**src/rtl/vec_pkg.sv**
```systemverilog
// vec_pkg: shared types for the vector register write path.
//   VEC_WIDTH / LANE_WIDTH / NUM_LANES describe the 256-bit vector (8 lanes of 32 bits,
//   lane i at bits [32i+31:32i]); VREG_IDX_W is the register-file index width.
//   vec_wr_entry_t is one buffered commit: destination index plus vector data.
package vec_pkg;

    localparam int VEC_WIDTH  = 256;
    localparam int LANE_WIDTH = 32;
    localparam int NUM_LANES  = 8;
    localparam int VREG_IDX_W = 2;

    typedef logic [VEC_WIDTH-1:0]  vec_t;
    typedef logic [VREG_IDX_W-1:0] vreg_idx_t;

    typedef struct packed {
        vreg_idx_t idx;
        vec_t      data;
    } vec_wr_entry_t;

endpackage

```
**src/rtl/vec_fifo.sv**
```systemverilog
// vec_fifo: generic synchronous FIFO.
//   clk, rst   : clock, synchronous active-high reset (empties the FIFO)
//   push, din  : write request and entry; accepted when !full, or when full and a pop
//                is accepted in the same cycle
//   pop        : read request; accepted when !empty, advances the head at the edge
//   dout       : head entry (registered storage, valid while !empty)
//   full/empty : occupancy flags; count is the current occupancy (0..DEPTH)
module vec_fifo #(
    parameter int  DEPTH   = 4,
    parameter type entry_t = logic
) (
    input  logic                     clk,
    input  logic                     rst,
    input  logic                     push,
    input  logic                     pop,
    input  entry_t                   din,
    output entry_t                   dout,
    output logic                     full,
    output logic                     empty,
    output logic [$clog2(DEPTH):0]   count
);

    localparam int AW = $clog2(DEPTH);
    localparam int CW = AW + 1;
    localparam logic [CW-1:0] FULL_CNT = CW'(DEPTH);

    entry_t          mem [DEPTH];
    logic [AW-1:0]   wr_ptr;
    logic [AW-1:0]   rd_ptr;
    logic            do_push;
    logic            do_pop;

    assign full    = (count == FULL_CNT);
    assign empty   = (count == '0);
    assign do_pop  = pop && !empty;
    // A pop in the same cycle frees the slot, so a push into a full FIFO is allowed then.
    assign do_push = push && (!full || do_pop);
    assign dout    = mem[rd_ptr];

    always_ff @(posedge clk) begin
        if (do_push) begin
            mem[wr_ptr] <= din;
        end
    end

    // Pointers are AW bits wide and DEPTH is a power of two, so they wrap naturally.
    always_ff @(posedge clk) begin
        if (rst) begin
            wr_ptr <= '0;
            rd_ptr <= '0;
            count  <= '0;
        end else begin
            if (do_push) begin
                wr_ptr <= wr_ptr + AW'(1);
            end
            if (do_pop) begin
                rd_ptr <= rd_ptr + AW'(1);
            end
            case ({do_push, do_pop})
                2'b10:   count <= count + CW'(1);
                2'b01:   count <= count - CW'(1);
                default: count <= count;
            endcase
        end
    end

endmodule

```
**src/rtl/vec_write_buffer.sv**
```systemverilog
// vec_write_buffer: collapses the vector assembler's level commit strobe into single
// commits, queues them, and drains them into the vector register file.
//   clk, rst           : clock, synchronous active-high reset
//   vecWrite, vecAddr  : commit strobe (level) and destination register index (16 bits)
//   vector             : assembled 256-bit vector
//   vr_wr_req/addr/data: head entry toward the register file
//   vr_wr_ack          : register file accepted the head this cycle
//   full, count        : FIFO occupancy
//   err_ovf, err_addr  : sticky drop flags (FIFO full / index out of range), cleared by rst
//
// Register-file handshake: vr_wr_req is a valid, vr_wr_ack a ready. An entry transfers on
// the edge where both are high; while req is high and ack low, addr/data hold steady.
// Ack while req is low has no effect. All outputs come from registers.
module vec_write_buffer
    import vec_pkg::*;
#(
    parameter int DEPTH     = 4,
    parameter int NUM_VREGS = 3
) (
    input  logic                    clk,
    input  logic                    rst,
    input  logic                    vecWrite,
    input  logic [15:0]             vecAddr,
    input  logic [255:0]            vector,
    output logic                    vr_wr_req,
    output logic [1:0]              vr_wr_addr,
    output logic [255:0]            vr_wr_data,
    input  logic                    vr_wr_ack,
    output logic                    full,
    output logic [$clog2(DEPTH):0]  count,
    output logic                    err_ovf,
    output logic                    err_addr
);

    localparam logic [15:0] NUM_VREGS_W = 16'(NUM_VREGS);

    logic           prev_write;
    logic [15:0]    prev_addr;
    logic           new_commit;
    logic           addr_ok;
    logic           legal_commit;
    logic           do_pop;
    logic           do_push;
    logic           ovf_drop;
    logic           empty;
    vec_wr_entry_t  din;
    vec_wr_entry_t  head;

    // The assembler holds the strobe while its address sits on the commit location,
    // so only a rising strobe or an address change under the strobe is a new commit.
    assign new_commit   = vecWrite && !(prev_write && (vecAddr == prev_addr));
    // Full 16-bit compare: an index like 16'h0100 must not alias to register 0.
    assign addr_ok      = (vecAddr < NUM_VREGS_W);
    assign legal_commit = new_commit && addr_ok;

    assign do_pop   = vr_wr_req && vr_wr_ack;
    assign do_push  = legal_commit && (!full || do_pop);
    assign ovf_drop = legal_commit && full && !do_pop;

    assign din.idx  = vecAddr[1:0];
    assign din.data = vector;

    vec_fifo #(
        .DEPTH   (DEPTH),
        .entry_t (vec_wr_entry_t)
    ) u_fifo (
        .clk   (clk),
        .rst   (rst),
        .push  (do_push),
        .pop   (do_pop),
        .din   (din),
        .dout  (head),
        .full  (full),
        .empty (empty),
        .count (count)
    );

    assign vr_wr_req  = !empty;
    assign vr_wr_addr = head.idx;
    assign vr_wr_data = head.data;

    always_ff @(posedge clk) begin
        if (rst) begin
            prev_write <= 1'b0;
            prev_addr  <= '0;
            err_ovf    <= 1'b0;
            err_addr   <= 1'b0;
        end else begin
            prev_write <= vecWrite;
            prev_addr  <= vecAddr;
            if (new_commit && !addr_ok) begin
                err_addr <= 1'b1;
            end
            if (ovf_drop) begin
                err_ovf <= 1'b1;
            end
        end
    end

endmodule
```
**config.mk**
```make
export PLATFORM = asap7
export DESIGN_NAME = vec_write_buffer
export DESIGN_NICKNAME = d
export VERILOG_FILES = /design/src/rtl/vec_pkg.sv /design/src/rtl/vec_fifo.sv /design/src/rtl/vec_write_buffer.sv
export SDC_FILE = /design/constraint.sdc
export NUM_CORES = 1
export LEC_CHECK = 0
export ABC_CLOCK_PERIOD_IN_PS = 1048
export CAP_MARGIN = 20
export CORE_ASPECT_RATIO = 1.1
export CORE_MARGIN = 1
export CORE_UTILIZATION = 65
export CORNER = TC
export DETAILED_ROUTE_END_ITERATION = 8
export DONT_BUFFER_PORTS = 1
export PLACE_DENSITY_LB_ADDON = 0.05
export SETUP_SLACK_MARGIN = 10.0
export SLEW_MARGIN = 20
export SYNTH_ARGS = -nofsm -noshare
export SYNTH_HDL_FRONTEND = slang
export SYNTH_SLANG_ARGS = --single-unit
```
**constraint.sdc**
```tcl
# times in ps, capacitances in fF
create_clock -name clk -period 1048 [get_ports clk]
set_clock_uncertainty 20 [all_clocks]
set_input_delay 52.4 -clock clk [delete_from_list [all_inputs] [get_ports clk]]
set_output_delay 52.4 -clock clk [all_outputs]
set_load 5 [all_outputs]
```
* Word-level counts from Yosys, hierarchy flattened
Memories as Yosys holds them, arrays and structs flattened. A register that Yosys moved wholly into a read port is not among the register bits.
Cells that the tools add are included.
** Storage, ports and cells
- Bits in registers :: 26
- RAM bits :: 1032
- Input bits :: 276
- Output and inout bits :: 265
- Logic and storage cells :: 41
- Memories kept :: 1
** Operators by class
- Add/subtract/negate cells :: 4
- $lt $le $gt $ge :: 1
- Equality and inequality tests :: 4
- Muxes and demuxes :: 5
- Reduce and logical (&&, ||, !) cells :: 19
** Memories
- u_fifo.mem :: words 4, bits a word 258, read ports 1, clocked after Yosys merged registers in 1, write ports 1, line vec_fifo.sv:27 : entry_t mem [DEPTH];
** Operators by type and width (number)
- 16-bit == test :: 1
- 16-bit by 2-bit < comparator with 1-bit output (second input constant) :: 1
- 1-bit logical AND :: 10
- 3-bit case mux with 2 select lines :: 1
- 1-bit zero test :: 5
- 2-bit by 1-bit adder with 2-bit output (second input constant) :: 2
- 2-bit two-way mux :: 2
- 3-bit by 1-bit adder with 3-bit output (second input constant) :: 1
- 3-bit == test (second input constant) :: 1
- 3-bit zero test :: 1
- 3-bit by 1-bit subtractor with 3-bit output (second input constant) :: 1
- 2-bit by 1-bit == test with 1-bit output (second input constant) :: 1
- 2-bit == test (second input constant) :: 1
- 1-bit logical OR :: 2
- 1-bit two-way mux :: 2
- 2-bit nonzero test :: 1

* Depth between registers and ports, before layout
Gate-level depths: netlist of run 1.
- Depth after elaboration :: 9
- Depth in mapped cells :: 10
- Depth with buffers taken out :: 6

* Modules after synthesis
From an unflattened synthesis of run 1, not the netlist that was laid out.
** Unflattened totals
- Cell total of the unflattened synthesis :: 6196
- Area, all modules :: 739.498 um2
** Modules (own cells, without submodules)
- vec_fifo :: times used 1, cells each 6116, area each 727.352 um2, seq. area each 303.556 um2
- vec_write_buffer :: times used 1, cells each 80, area each 12.145 um2, seq. area each 5.540 um2

* Least setup slack after synthesis of run 1
OpenSTA, ideal clock, no wires.
- Path kind :: input port to flip-flop
- From :: input vecAddr[8]
- To :: memory u_fifo.mem[3][100] in the netlist's numbering
- Setup time :: 17.5 ps
- Data arrival time :: 352.6 ps
- Required time :: 1010.5 ps
- Path slack :: 657.9 ps
- Stages on the path :: 10
- Buffers on the path :: 4
- Cell sequence :: OR4x1 -> OR5x1 -> OR3x1 -> BUFx6f -> OR5x1 -> BUFx3 -> BUFx6f -> BUFx4f -> NAND2x1 -> OA21x2
** Between the ends
- Word-level cells in the longest chain between the ends :: 9
- Elaborated cells between the ends (all ways) :: 10
- Classes of those cells :: 1 x order compare; 1 x eq/ne; 2 x mux; 6 x reduce/logical
** Ends and longest elaborated chain
- from (decl) :: line vec_write_buffer.sv:23 : input logic [15:0] vecAddr,
- parallel branches: the longest is 4 deep, another holds 16-bit by 2-bit < comparator with 1-bit output
- 1-bit logical AND (*) :: line vec_write_buffer.sv:54 : assign legal_commit = new_commit && addr_ok;
- 1-bit logical AND (*) :: line vec_write_buffer.sv:57 : assign do_push = legal_commit && (!full || do_pop);
- 1-bit logical AND (*) :: line vec_fifo.sv:37 : assign do_push = push && (!full || do_pop);
- 1-bit two-way mux (*) :: line vec_fifo.sv:41 : if (do_push) begin
- 1-bit two-way mux (not written as such) (*) :: line vec_fifo.sv:42 : mem[wr_ptr] <= din;
- to (decl) :: line vec_fifo.sv:27
Every way passes the cells marked *.

==> impl_metrics.py, run 1 <==
metrics = {
    "status": {
        "outcome": "finished with violations",
        "violations": "slew limit",
    },
    "floorplan": {
        "rows": 127,
        "io_pins": 541,
        "initial_core_util_pct": 65.50,
        "dieArea_um2": 1216,
        "die-width_um": 33.34,
        "dieHeight_um": 36.47,
        "core_um2": 1072,
    },
    "drt": {
        "firstDrtPassIters": 6,
        "viasPerCell": 7.128,
        "drtAntennaViolNets": 0,
        "drc": 0,
        "num_vias": 52457,
        "wl_per_cell_um": 2.102,
        "finalWirelength_um": 15470,
        "drt_iter0_markers": 1115,
    },
    "worst_setup_path": {
        "path_max_fanout": 148,
        "worstSetupPathType": "reg -> out",
        "arrival_ps": 746,
        "reg2reg_slack_ps": 398,
        "critical-path-max-stage-delay_ps": 151,
        "cp-start-kind": "flip-flop",
        "critPathCaptureType": "primary output",
        "cp_slowest_cell": "OA211x2",
        "required_ps": 976,
        "crit_chain": "INVx4, BUFx6f, OA211x2, AO21x1",
    },
    "logic_synthesis": {
        "synth-seq-cells": 1060,
        "synth_nets": 5720,
        "synthDistinctLibCells": 28,
        "syn_area_um2": 702.2,
        "ys.flop_type": "DFFHQNx1",
        "ys_warn_count": 1,
        "ys_seq_area_share_pct": 44.02,
        "synth_cells": 5444,
        "async_flop_share_pct": 0,
        "avgSynthCellArea_um2": 0.1290,
    },
    "hold_path": {
        "hold_path.class": "in -> reg",
    },
    "sta": {
        "slew_viol_final": 297,
        "min_period_ps": 818.1,
        "post-route-period-util_pct": 78.06,
        "hold_viol": 0,
        "worst_slew_pin_slew_ps": 512.5,
        "slew_headroom_pct": -60.15,
        "clock.fmax_mhz": 1222,
        "setup_viol": 0,
        "tns_ps": 0,
        "rsz0062_at_grt": "no",
        "hold_ws_ps": 6.307,
    },
    "place": {
        "place_area_um2": 673.0,
        "port_buffers": 0,
        "place_hpwl_um": 7810,
        "gp_congestion": 0.5532,
    },
    "cells_and_area": {
        "drive_above_1_share_pct": 47.54,
        "syn2layout_area_growth_pct": 19.85,
        "stdcell_area_um2": 841.6,
        "nets": 7274,
        "layout_common_cells": "BUFx2, NAND2x1, DFFHQNx1",
        "final_common_cell": "BUFx2",
        "final_core_util_pct": 78.50,
        "n_antenna_cell": 0,
    },
    "power": {
        "power_density_nw_per_um2": 2607,
        "power.leakage_nw": 975.5,
        "fin_total_pwr_w": 0.002194,
        "max-vdd-ir-drop_mv": 2.016,
    },
    "global_route": {
        "grt_pass1_wl_um": 21870,
        "grt_max_degree": 192,
        "track_usage_pct": 13.53,
        "grt_pass1_vias": 43633,
        "overflow": 0,
    },
    "clocking": {
        "worstSkewPairLatency_ps": 108,
        "clk_pin_slew_worst_paths_ps": 18,
        "postCtsHoldBufs": 1100,
        "postCtsSetupBuffers": 0,
        "numCtsBuffers": 54,
        "cts_max_level": 2,
        "cts.sinks": 1060,
        "tritoncts": "built",
        "cts_buffer_depth": 3,
        "cts_resized": 0,
        "cts_root_buffer": "BUFx8",
    },
    "run": {
        "cap_viol_max_count": 0,
    },
}
[worst max-delay path: cells and delay by family (launching register included)]
family,cells,cell delay [ps]
flip-flops,1,137
buffers and inverters,2,140
AO/OA/AOI/OAI,2,193
[cell usage after synthesis, types with 15 or more instances]
library cell | n | area, um2
INVx1 | 527 | 23.05
OA21x2 | 1032 | 105.3
AND2x2 | 25 | 2.187
NOR2x1 | 260 | 22.74
BUFx4f | 100 | 11.66
AO21x1 | 521 | 45.58
BUFx2 | 183 | 13.34
OA211x2 | 258 | 30.09
BUFx6f | 94 | 13.71
NAND2x1 | 1295 | 113.3
BUFx12f | 15 | 3.937
BUFx3 | 19 | 1.662
DFFHQNx1 | 1060 | 309.1
[cell type report]
class                           count  area, um2
Clock buffer                       90      23.23
Multi-Input combinational cell   3446      325.8
Sequential cell                  1060      309.2
Inverter                          527      23.09
Fill cell                        4708      230.5
Tap cell                          318      9.273
Timing Repair Buffer             1909      149.7
Clock inverter                      9      1.356
[through the flow]
| step | worst slack, ps | cells |
|---|---|---|
| after detailed placement | 439.8 | 5386 |
| after floorplan | 657.9 | 5444 |
| after global routing | 340.2 | 7359 |
| after global placement | 444.3 | 5384 |
| final | 229.9 | 7359 |
| after CTS | 367.2 | 6585 |
[sequential cells by signal, indices dropped and copies added (netlist names), named ones only]
signal,flops
err_addr,1
err_ovf,1
prev_addr,16
prev_write,1
u_fifo.count,3
u_fifo.mem,1032
u_fifo.rd_ptr,2
u_fifo.wr_ptr,2
[layer usage]
| layer | GRT usage (%) | wire length (um) |
|---|---|---|
| M2 | 30.12 | 5290 |
| M3 | 26.79 | 7603 |
| M4 | 5.408 | 1969 |
| M5 | 4.096 | 596 |
| M6 | 0 | 6 |
| M7 | 0 | 3 |
[cell families after synthesis]
group	share of synthesized area, %
xor+xnor	0.2741
simple gates	20.14
flops	44.02
compound gates	25.97
buf+inv	9.592
[report_power, final]
part           total, W  internal (W)  switching [W]
clock          0.000884      0.000466       0.000417
sequential      0.00119       0.00119     0.00000109
combinational  0.000117     0.0000702      0.0000459
total           0.00219       0.00173       0.000464
[path summary, 6_finish.rpt]
kind,from,end,cells past startpoint
setup / recovery,flip-flop,vr_wr_data[169],4
hold / removal,vector[92],u_fifo.mem[1][92],5
setup reg to reg,u_fifo.count[2],u_fifo.mem[0][78],8
hold reg to reg,u_fifo.mem[0][107],u_fifo.mem[0][107],2
(Power assumes the default switching activity.)
==> run 2, diff against run 1 <==
--- a/config.mk
+++ b/config.mk
@@ -5,11 +5,11 @@
 export SDC_FILE = /design/constraint.sdc
 export NUM_CORES = 1
 export LEC_CHECK = 0
-export ABC_CLOCK_PERIOD_IN_PS = 1048
+export ABC_CLOCK_PERIOD_IN_PS = 710
 export CAP_MARGIN = 20
 export CORE_ASPECT_RATIO = 1.1
 export CORE_MARGIN = 1
-export CORE_UTILIZATION = 65
+export CORE_UTILIZATION = 57
 export CORNER = TC
 export DETAILED_ROUTE_END_ITERATION = 8
 export DONT_BUFFER_PORTS = 1
==> constraint.sdc (replaced) <==
# times in ps, capacitances in fF
create_clock -name clk -period 710 [get_ports clk]
set_clock_uncertainty 20 [all_clocks]
set_input_delay 35.5 -clock clk [delete_from_list [all_inputs] [get_ports clk]]
set_output_delay 35.5 -clock clk [all_outputs]
set_load 5 [all_outputs]
==> run 2 against run 1 <==
Against the previous run: the run now ends clean; register-to-register slack got worse by 290 ps; design area is 1.9% higher; worst setup slack worse by 120 ps; clock-buffer cell count shrank 1; sequential share of layout area is 0.68 points lower.
==> impl_metrics.py, run 2 (synthesis results as in run 1) <==
metrics = {
    "worst_setup_path": {
        "cp-start-kind": "flip-flop",
        "rr_worst_depth": 9,
        "reg2reg_slack_ps": 109,
        "r2r_end": "u_fifo.mem[3][67]",
        "critPathCaptureType": "primary output",
        "required_ps": 655,
        "worstSetupPathType": "reg -> out",
        "r2r_start": "u_fifo.count[2]",
        "arrival_ps": 548,
        "path_max_fanout": 78,
    },
    "floorplan": {
        "core_um2": 1227,
        "initial_core_util_pct": 57.21,
        "die-width_um": 35.47,
        "io_pins": 541,
        "rows": 136,
        "dieArea_um2": 1376,
        "dieHeight_um": 38.81,
    },
    "drt": {
        "routed-wl-m4_um": 1637,
        "finalWirelength_um": 15590,
        "wl_m2_um": 5752,
        "wl_per_cell_um": 2.030,
        "drtAntennaViolNets": 0,
        "num_vias": 52987,
        "firstDrtPassIters": 5,
        "drc": 0,
        "viasPerCell": 6.901,
        "drt_iter0_markers": 1024,
        "m3_wirelength_um": 7613,
    },
    "cells_and_area": {
        "largest_reg_flops": 1032,
        "n_antenna_cell": 0,
        "multi_input_area_um2": 325.8,
        "largest_register": "u_fifo.mem",
        "nets": 7568,
        "nFillCells": 6082,
        "syn2layout_area_growth_pct": 22.11,
        "drive_above_1_share_pct": 49.65,
        "final_common_cell": "BUFx2",
        "register_area_um2": 309.2,
        "stdcell_area_um2": 857.5,
        "layout_common_cells": "BUFx2, NAND2x1, DFFHQNx1",
        "largestRegisters": "u_fifo.mem: 1032 flops, prev_addr: 16 flops, u_fifo.count: 3 flops",
        "final_cells": 7678,
    },
    "place": {
        "dpl.cell_count": 5444,
        "port_buffers": 0,
        "gp_congestion": 0.5510,
        "place_hpwl_um": 8441,
        "place_area_um2": 677.4,
    },
    "sta": {
        "clock.fmax_mhz": 1656,
        "slew_viol_final": 0,
        "slew_headroom_pct": 18.04,
        "hold_ws_ps": 5.059,
        "post-route-period-util_pct": 85.03,
        "worst_slew_pin_slew_ps": 262.3,
        "tns_ps": 0,
        "hold_viol": 0,
        "min_period_ps": 603.7,
        "rsz0062_at_grt": "no",
        "setup_viol": 0,
    },
    "clocking": {
        "cts_max_level": 2,
        "cts.sinks": 1060,
        "cts_buffer_depth": 3,
        "postCtsSetupBuffers": 0,
        "worstSkewPairLatency_ps": 109,
        "numCtsBuffers": 55,
        "clk_pin_slew_worst_paths_ps": 23,
        "tritoncts": "built",
        "cts_root_buffer": "BUFx8",
    },
    "power": {
        "swShare_pct": 21.42,
        "power.leakage_nw": 976.1,
        "pwr-share-seq_pct": 54.3,
        "combPwrFrac_pct": 6.1,
        "internal_power_w": 0.002553,
        "power_density_nw_per_um2": 3790,
        "max-vdd-ir-drop_mv": 2.377,
        "clkPwrFrac_pct": 39.7,
        "switching_power_w": 0.0006959,
        "fin_total_pwr_w": 0.003250,
    },
    "global_route": {
        "track_usage_pct": 12.06,
        "grt_pass1_wl_um": 22070,
        "overflow": 0,
        "grt_pass1_vias": 42978,
        "grt_max_degree": 151,
    },
    "hold_path": {
        "hold_path.class": "in -> reg",
        "hold_path_depth": 6,
        "hold_start": "vector[183]",
        "hold_end": "u_fifo.mem[0][183]",
    },
    "status": {
        "outcome": "finished, final reports clean",
    },
    "run": {
        "cap_viol_max_count": 0,
    },
}
## run 2: worst max-delay path by stage
stage | from | end | slack [ps] | cells after the start
2_1_floorplan | vecAddr[8] | u_fifo.mem[3][100] | 337 | 10
3_3_place_gp | vecAddr[8] | u_fifo.mem[0][167] | 202 | 7
3_5_place_dp | vecAddr[8] | u_fifo.mem[0][163] | 196 | 7
4_1_cts | flip-flop | vr_wr_data[123] | 102 | 4
5_1_grt | flip-flop | vr_wr_data[63] | 77 | 4
6_report | flip-flop | vr_wr_data[118] | 106 | 4
## run 2: power groups by stage
stage | Clock (W) | Sequential, W | Combinational [W]
2_1_floorplan | 0 | 0.00182 | 0.0000176
3_3_place_gp | 0 | 0.00183 | 0.0000189
3_5_place_dp | 0 | 0.00183 | 0.0000189
4_1_cts | 0.00130 | 0.00177 | 0.000108
5_1_grt | 0.00134 | 0.00176 | 0.000205
6_report | 0.00129 | 0.00176 | 0.000198
## run 2: final cells by class
class	count	area share [%]
tap	341	1.160
inverter	527	2.693
clock inverter	13	0.1581
timing repair buffer	2202	19.30
multi-input combinational	3446	38.00
clock buffer	89	2.635
sequential	1060	36.05
## run 2: critical path, stage by stage (launching register included)
cell	delay [ps]
DFFHQNx3	124
INVx4	87
BUFx3	77
OA211x2	58
AO21x1	42
## run 2: metal layers
metal	share of wire, %	track usage [%]
M2	37	27.32
M3	49	23.18
M4	11	4.822
M5	3.7	4.059
M6	0.0064	0
M7	0	0
## run 2: repair_timing
| item | CTS | global route |
|---|---|---|
| gates resized for setup | 0 | 0 |
| endpoints found under the hold margin | 1060 | 575 |
| hold buffers | 1111 | 1019 |
| endpoints found under the setup margin | 0 | 0 |
## run 2: through the flow
stage | worst slack, ps | util (%)
floorplan | 336.8 | -
global placement | 201.8 | 55.19
detailed placement | 196.3 | 55.19
CTS | 102.2 | 63.74
global route | 77.19 | 69.86
finish | 106.3 | 69.86
